<file path="src/rtl/pmu_seq_mc.sv">
// rtl/pmu_seq_mc.sv - multi-channel PMU sequencer: per-iteration drive/settle/sample scan, period pacing, close
// Adds abort, a done-handshake watchdog and sticky error status.
module pmu_seq_mc #(
   parameter int CH_NUM          = 8,
   parameter int CH_IDX_DW       = 3,
   parameter int PMU_TIME_DW     = 15,
   parameter int PMU_SMP_WAIT_DW = 16,
   parameter int PMU_TEST_NUM_DW = 16,
   parameter int PMU_CLOSE_T_DW  = 20,
   parameter int TICK_DIV        = 100,
   parameter int WDOG_DW         = 24
) (
   input  logic                       clk,
   input  logic                       rst_n,
   input  logic [CH_NUM-1:0]          cfg_pmu_ch_en,
   input  logic [PMU_TEST_NUM_DW-1:0] cfg_pmu_test_num,
   input  logic [PMU_TIME_DW-1:0]     cfg_pmu_time,
   input  logic [PMU_SMP_WAIT_DW-1:0] cfg_pmu_smp_wait_time,
   input  logic [PMU_CLOSE_T_DW-1:0]  cfg_pmu_close_time,
   input  logic [WDOG_DW-1:0]         cfg_wdog_limit,
   input  logic                       pmu_work_start,
   input  logic                       pmu_abort,
   input  logic                       adc_ready,
   input  logic                       pmu_drv_done,
   input  logic                       pmu_smp_done,
   output logic                       pmu_busy,
   output logic                       pmu_drv_start,
   output logic                       pmu_smp_start,
   output logic [CH_IDX_DW-1:0]       pmu_cur_ch,
   output logic                       pmu_close,
   output logic                       pmu_work_done,
   output logic [PMU_TEST_NUM_DW-1:0] pmu_iter_cnt,
   output logic [2:0]                 pmu_err
);
   localparam int TD_W  = $clog2(TICK_DIV + 1);
   localparam int CL_W  = PMU_CLOSE_T_DW + TD_W;
   localparam int SW_W  = PMU_SMP_WAIT_DW + TD_W;
   localparam int M_W   = (CL_W > SW_W) ? CL_W : SW_W;
   localparam int CNT_W = ((M_W > WDOG_DW) ? M_W : WDOG_DW) + 1;
   localparam int PER_W = PMU_TIME_DW + TD_W + 1;

   typedef enum logic [3:0] {
      S_IDLE, S_DRV, S_DRV_WAIT, S_SETTLE, S_SMP_REQ, S_SMP_WAIT,
      S_PERIOD, S_CLOSE, S_CLOSE_WAIT, S_DONE
   } state_t;

   state_t                     state, state_nx;
   logic [CH_NUM-1:0]          ch_en_q;
   logic [PMU_TEST_NUM_DW-1:0] test_num_q, test_num_eff, iter_cnt;
   logic [PMU_TIME_DW-1:0]     time_q;
   logic [PMU_SMP_WAIT_DW-1:0] smp_wait_q;
   logic [PMU_CLOSE_T_DW-1:0]  close_t_q;
   logic [WDOG_DW-1:0]         wdog_q;
   logic [CNT_W-1:0]           st_cnt, settle_lim, close_lim;
   logic [PER_W-1:0]           per_cnt, per_lim;
   logic [CH_IDX_DW-1:0]       cur_ch, ch_nx, first_ch, nxt_ch;
   logic [CH_NUM-1:0]          scan_mask;
   logic [2:0]                 err;
   logic has_nxt, start_ok, start_rej, abort_ok, wdog_trip, iter_inc, wd_hit, per_hit;

   // st_cnt holds the 1-based cycle index within the current state, so a limit of L
   // cycles measured from the event that caused the entry is reached at st_cnt == L-1.
   function automatic logic lim_hit(input logic [CNT_W-1:0] cnt, input logic [CNT_W-1:0] lim);
      return (lim == '0) || (cnt >= lim - CNT_W'(1));
   endfunction

   assign settle_lim   = CNT_W'(smp_wait_q) * CNT_W'(TICK_DIV);
   assign close_lim    = CNT_W'(close_t_q) * CNT_W'(TICK_DIV);
   assign per_lim      = PER_W'(time_q) * PER_W'(TICK_DIV);
   assign per_hit      = (per_lim == '0) || (per_cnt >= per_lim - PER_W'(1));
   assign wd_hit       = (wdog_q != '0) && (st_cnt >= CNT_W'(wdog_q));
   assign test_num_eff = (test_num_q == '0) ? PMU_TEST_NUM_DW'(1) : test_num_q;
   assign scan_mask    = (state == S_IDLE) ? cfg_pmu_ch_en : ch_en_q;
   assign abort_ok     = pmu_abort && !(state inside {S_IDLE, S_CLOSE, S_CLOSE_WAIT, S_DONE});

   always_comb begin
      first_ch = '0;
      nxt_ch   = '0;
      has_nxt  = 1'b0;
      for (int i = CH_NUM - 1; i >= 0; i--) begin
         if (scan_mask[i]) first_ch = CH_IDX_DW'(i);
         if (ch_en_q[i] && (CH_IDX_DW'(i) > cur_ch)) begin
            nxt_ch  = CH_IDX_DW'(i);
            has_nxt = 1'b1;
         end
      end
   end

   always_comb begin
      state_nx  = state;
      ch_nx     = cur_ch;
      start_ok  = 1'b0;
      start_rej = 1'b0;
      wdog_trip = 1'b0;
      iter_inc  = 1'b0;
      case (state)
         S_IDLE: if (pmu_work_start) begin
            if (|cfg_pmu_ch_en) begin
               start_ok = 1'b1;
               ch_nx    = first_ch;
               state_nx = S_DRV;
            end else begin
               start_rej = 1'b1;
            end
         end
         S_DRV:      state_nx = S_DRV_WAIT;
         S_DRV_WAIT: if (pmu_drv_done) state_nx = S_SETTLE;
                     else if (wd_hit) begin wdog_trip = 1'b1; state_nx = S_CLOSE; end
         S_SETTLE:   if (lim_hit(st_cnt, settle_lim)) state_nx = S_SMP_REQ;
         S_SMP_REQ:  if (adc_ready) state_nx = S_SMP_WAIT;
         S_SMP_WAIT: if (pmu_smp_done) begin
            if (has_nxt) begin
               ch_nx    = nxt_ch;
               state_nx = S_DRV;
            end else begin
               iter_inc = 1'b1;
               state_nx = S_PERIOD;
            end
         end else if (wd_hit) begin
            wdog_trip = 1'b1;
            state_nx  = S_CLOSE;
         end
         S_PERIOD: if (per_hit) begin
            if (iter_cnt == test_num_eff) state_nx = S_CLOSE;
            else begin
               ch_nx    = first_ch;
               state_nx = S_DRV;
            end
         end
         S_CLOSE:      state_nx = S_CLOSE_WAIT;
         S_CLOSE_WAIT: if (lim_hit(st_cnt, close_lim)) state_nx = S_DONE;
         S_DONE:       state_nx = S_IDLE;
         default:      state_nx = S_IDLE;
      endcase
      // Abort overrides any done/watchdog decision taken in the same cycle.
      if (abort_ok) begin
         state_nx  = S_CLOSE;
         ch_nx     = cur_ch;
         iter_inc  = 1'b0;
         wdog_trip = 1'b0;
      end
   end

   always_ff @(posedge clk or negedge rst_n) begin
      if (!rst_n) begin
         state      <= S_IDLE;
         cur_ch     <= '0;
         st_cnt     <= '0;
         per_cnt    <= '0;
         iter_cnt   <= '0;
         err        <= '0;
         ch_en_q    <= '0;
         test_num_q <= '0;
         time_q     <= '0;
         smp_wait_q <= '0;
         close_t_q  <= '0;
         wdog_q     <= '0;
      end else begin
         state  <= state_nx;
         cur_ch <= ch_nx;
         if (state_nx != state) st_cnt <= CNT_W'(1);
         else if (st_cnt != '1) st_cnt <= st_cnt + CNT_W'(1);
         // Period timer restarts on the first drive of every iteration.
         if (state_nx == S_DRV && (state == S_IDLE || state == S_PERIOD)) per_cnt <= '0;
         else if (per_cnt != '1) per_cnt <= per_cnt + PER_W'(1);
         if (start_ok) begin
            iter_cnt   <= '0;
            err        <= '0;
            ch_en_q    <= cfg_pmu_ch_en;
            test_num_q <= cfg_pmu_test_num;
            time_q     <= cfg_pmu_time;
            smp_wait_q <= cfg_pmu_smp_wait_time;
            close_t_q  <= cfg_pmu_close_time;
            wdog_q     <= cfg_wdog_limit;
         end else begin
            if (iter_inc && iter_cnt != '1) iter_cnt <= iter_cnt + PMU_TEST_NUM_DW'(1);
            err <= err | {start_rej, abort_ok, wdog_trip};
         end
      end
   end

   assign pmu_busy      = (state != S_IDLE);
   assign pmu_drv_start = (state == S_DRV);
   assign pmu_smp_start = (state == S_SMP_REQ) && adc_ready && !pmu_abort;
   assign pmu_close     = (state == S_CLOSE);
   assign pmu_work_done = (state == S_DONE);
   assign pmu_cur_ch    = cur_ch;
   assign pmu_iter_cnt  = iter_cnt;
   assign pmu_err       = err;
endmodule
</file>
<file path="config.mk">
export PLATFORM = asap7
export DESIGN_NAME = pmu_seq_mc
export DESIGN_NICKNAME = d
export VERILOG_FILES = /design/src/rtl/pmu_seq_mc.sv
export SDC_FILE = /design/constraint.sdc
export NUM_CORES = 1
export LEC_CHECK = 0
export BUFFER_PORTS_ARGS = -buffer_cell BUFx3_ASAP7_75t_R
export CORE_MARGIN = 0.5
export CORE_UTILIZATION = 25
export CORNER = TC
export DETAILED_ROUTE_END_ITERATION = 12
export PLACE_DENSITY_LB_ADDON = 0.08
export SYNTH_ARGS = -nofsm -noshare
export SYNTH_HDL_FRONTEND = slang
export SYNTH_SLANG_ARGS = --single-unit
</file>
<file path="constraint.sdc">
# times in ps, capacitances in fF
create_clock -name clk -period 2350 [get_ports clk]
set_input_delay 0 -clock clk [delete_from_list [all_inputs] [get_ports clk]]
set_output_delay 0 -clock clk [all_outputs]
set_load 2 [all_outputs]
</file>
==> flow_summary.toml <==
[sta]
hold_viol = 0
maxSlewViolCount = 0
max_slew_margin_pct = 32.2
final-setup-viol-count = 0
grt_setup_unrepaired = "no"
finClkSkew_ps = 12.8
worstMarginPinSlew_ps = 217
timing.fmax_mhz = 997
period_share_pct = 42.7
setup-tns-final_ps = 0
min_period_ps = 1003

[global_route]
use_m3_pct = 16.8
grt_use_m2_pct = 17.9
grt_pass1_wl_mm = 13.0
grt_start_max_net_pins = 89
overflow = 0
grt_pass1_vias = 24400
gr-usage-m4_pct = 1.47
busiest_layer = "M2"
track_usage_pct = 7.75

[drt]
viasPerCell = 7.45
wl_mm = 8.53
drc_errors = 0
wl_per_cell_um = 2.46
ant_nets = 0
drtIter0Drc = 504
vias = 25800
first_pass_iters = 4

[final_layout]
drive_gt1_share_pct = 44.8
n_antenna_cell = 0
syn2layout_area_growth_pct = 19.2
finalNetCount = 3240
instances_no_fill = 3471

[worst_setup_path]
path_cells = "INVx5 > NAND2x1 > XNOR2x2 > FAx1 > XOR2x2 > XNOR2x2 > OR4x1 > AO221x2 > AO21x2 > OR5x1 > OR4x1 > AO32x1 > OR4x1 > OR5x1 > OA211x2 > AO32x1 > NOR3x1 > NAND2x1 > AND5x2"
reg2reg_from = "smp_wait_q[1]"
cpMostUsedCell = "OR4x1"
slowest_stage = "DFFASRHQNx1"
start_kind = "register"
cp.depth = 19
critPathKind = "register to register"
regToRegEndpoint = "st_cnt[19]"
path_max_fanout = 27
crit_required_ps = 2424
cp_top_family = "simple AND/OR/NAND/NOR gates"
crit_path_end = "st_cnt[19]"
critPathArrivalTime_ps = 1076
rr_worst_depth = 19
r2r_slack_ps = 1347
crit_start = "smp_wait_q[1]"
critPathMaxStageDelay_ps = 129
cp.buffers_inverters = 1
setup.worst_path.end_class = "register"

[die]
core_mm2 = 0.00124
die_area_mm2 = 0.00132
num_rows = 130
die_x_um = 36.4
initial_core_util_pct = 25.2
io_pins = 133
die_h_um = 36.4

[logic_synthesis]
async_flop_share_pct = 100
syn_area_um2 = 313
avgSynthCellArea_um2 = 0.126
synth_cells = 2487
netlist_top_cells_area = "DFFASRHQNx1, AO21x1, XNOR2x2, AND2x2, NAND2x1"
synth_seq_cells = 176
yosys.area.top_type = "DFFASRHQNx1"
synthFlopType = "DFFASRHQNx1"
synth_cell_types = 52
synth.yosys.seq_area_share_pct = 21.3
synth_top_area_share_pct = 21.3
yosys_warnings = 1

[placed_design]
gp_congestion = 0.547
hpwl_mm = 6.46
io_buffers = 132
place_inst = 2997

[cts]
post-cts-setup-buffers = 0
cts_hold_repair.buffers = 441
max-clock-path-buffers = 2
clockRootBuffer = "BUFx8"
clock_sinks = 176
path_clk_slew_ps = 16
htreeDepth = 4
clock_latency_ps = 91
cts_made_buffers = 17
cts_tree = "done"

[worst_hold_path]
hp-class = "input pin to register"

[flow_run]
maxCapViolations = 0

[run_status]
outcome = "finished, final reports clean"
==> through the flow <==
stage               setup WS [ps]  cell area, µm²  util, %  hold WS (ps)
floorplan                    1461             320        -         -21.2
global placement             1364             332     26.8          22.4
detailed placement           1358             332     26.8          23.5
CTS                          1354             373     30.1         0.696
global route                 1321             373     30.1        0.0616
finish                       1347             373     30.1          7.54
==> layout make-up <==
type / count / area, µm²
multi-input cells: 2013 / 228
flip-flops and latches: 176 / 66.7
fillers: 6018 / 867
clock buffers: 18 / 5.51
repair buffers: 580 / 44.5
tie cells: 176 / 7.70
clock inverters: 14 / 3.13
inverters: 168 / 7.49
well taps: 326 / 9.51
==> cell families (layout without fill, tap and decap cells) <==
logic type / count (synthesis) / after routing / share of synthesized area [%]
AO/OA/AOI/OAI: 763 / 763 / 30.1
other: 1 / 176 / 0.0140
flip-flops: 176 / 176 / 21.3
buffers and inverters: 297 / 780 / 5.66
adder cells (fa/ha/maj): 45 / 45 / 1.93
AND/OR/NAND/NOR: 995 / 995 / 30.2
XOR/XNOR: 210 / 210 / 10.8
==> flip-flops by register name (all words and copies together) (netlist names) <==
| register | count |
|---|---|
| st_cnt | 28 |
| wdog_q | 24 |
| per_cnt | 23 |
| close_t_q | 20 |
| pmu_iter_cnt | 16 |
| smp_wait_q | 16 |
| test_num_q | 16 |
| time_q | 15 |
| ch_en_q | 8 |
| state | 4 |
| pmu_cur_ch | 3 |
| pmu_err | 3 |
==> routing by layer <==
metal / share of wire [%] / up-vias / wire (µm)
M6: 0 / 0 / 0
M3: 52 / 777 / 4450
M5: 1.3 / 0 / 111
M7: 0 / - / 0
M1: - / 10100 / -
M4: 3.9 / 121 / 331
M2: 43 / 14800 / 3630
==> worst register-to-register path, stage by stage (launching register included) <==
cell	delay, ps
DFFASRHQNx1	129
INVx5	34
NAND2x1	32
XNOR2x2	47
FAx1	33
XOR2x2	31
XNOR2x2	39
OR4x1	43
AO221x2	45
AO21x2	34
OR5x1	53
OR4x1	69
AO32x1	43
OR4x1	41
OR5x1	46
OA211x2	48
AO32x1	47
NOR3x1	28
NAND2x1	73
AND5x2	77
==> Yosys cell counts (35+ instances only) <==
cell and count:
XNOR2x2 130, NAND2x1 160, NOR2x1 136, XOR2x2 80, MAJx2 43, OR2x2 80, AOI21x1 50, AND3x1 85
AO21x1 246, OA21x2 89, OR4x1 59, INVx1 163, OAI21x1 65, AND2x2 177, AO211x2 35, OA211x2 67
OR3x1 155, DFFASRHQNx1 176, BUFx2 118
==> worst min path at each step <==
stage / startpoint / end / depth (start not counted)
floorplan: rst_n / ch_en_q[0] / 0
global placement: rst_n / test_num_q[6] / 1
detailed placement: cfg_pmu_test_num[15] / test_num_q[15] / 2
CTS: pmu_drv_done / pmu_err[0] / 6
global route: cfg_wdog_limit[5] / wdog_q[5] / 6
finish: cfg_wdog_limit[4] / wdog_q[4] / 6
==> cells in the final DEF, fill, tap and decap left out, types with 135 or more instances in the layout <==
cell type,netlist,routed
AND2x2,177,177
AO21x1,246,246
BUFx2,118,441
BUFx3,2,135
DFFASRHQNx1,176,176
INVx1,163,163
NAND2x1,160,160
NOR2x1,136,136
OR3x1,155,155
TIEHIx1,1,176
Power is not shown: default switching activity piles up to over one toggle a cycle in this logic, so the estimate is an artifact.
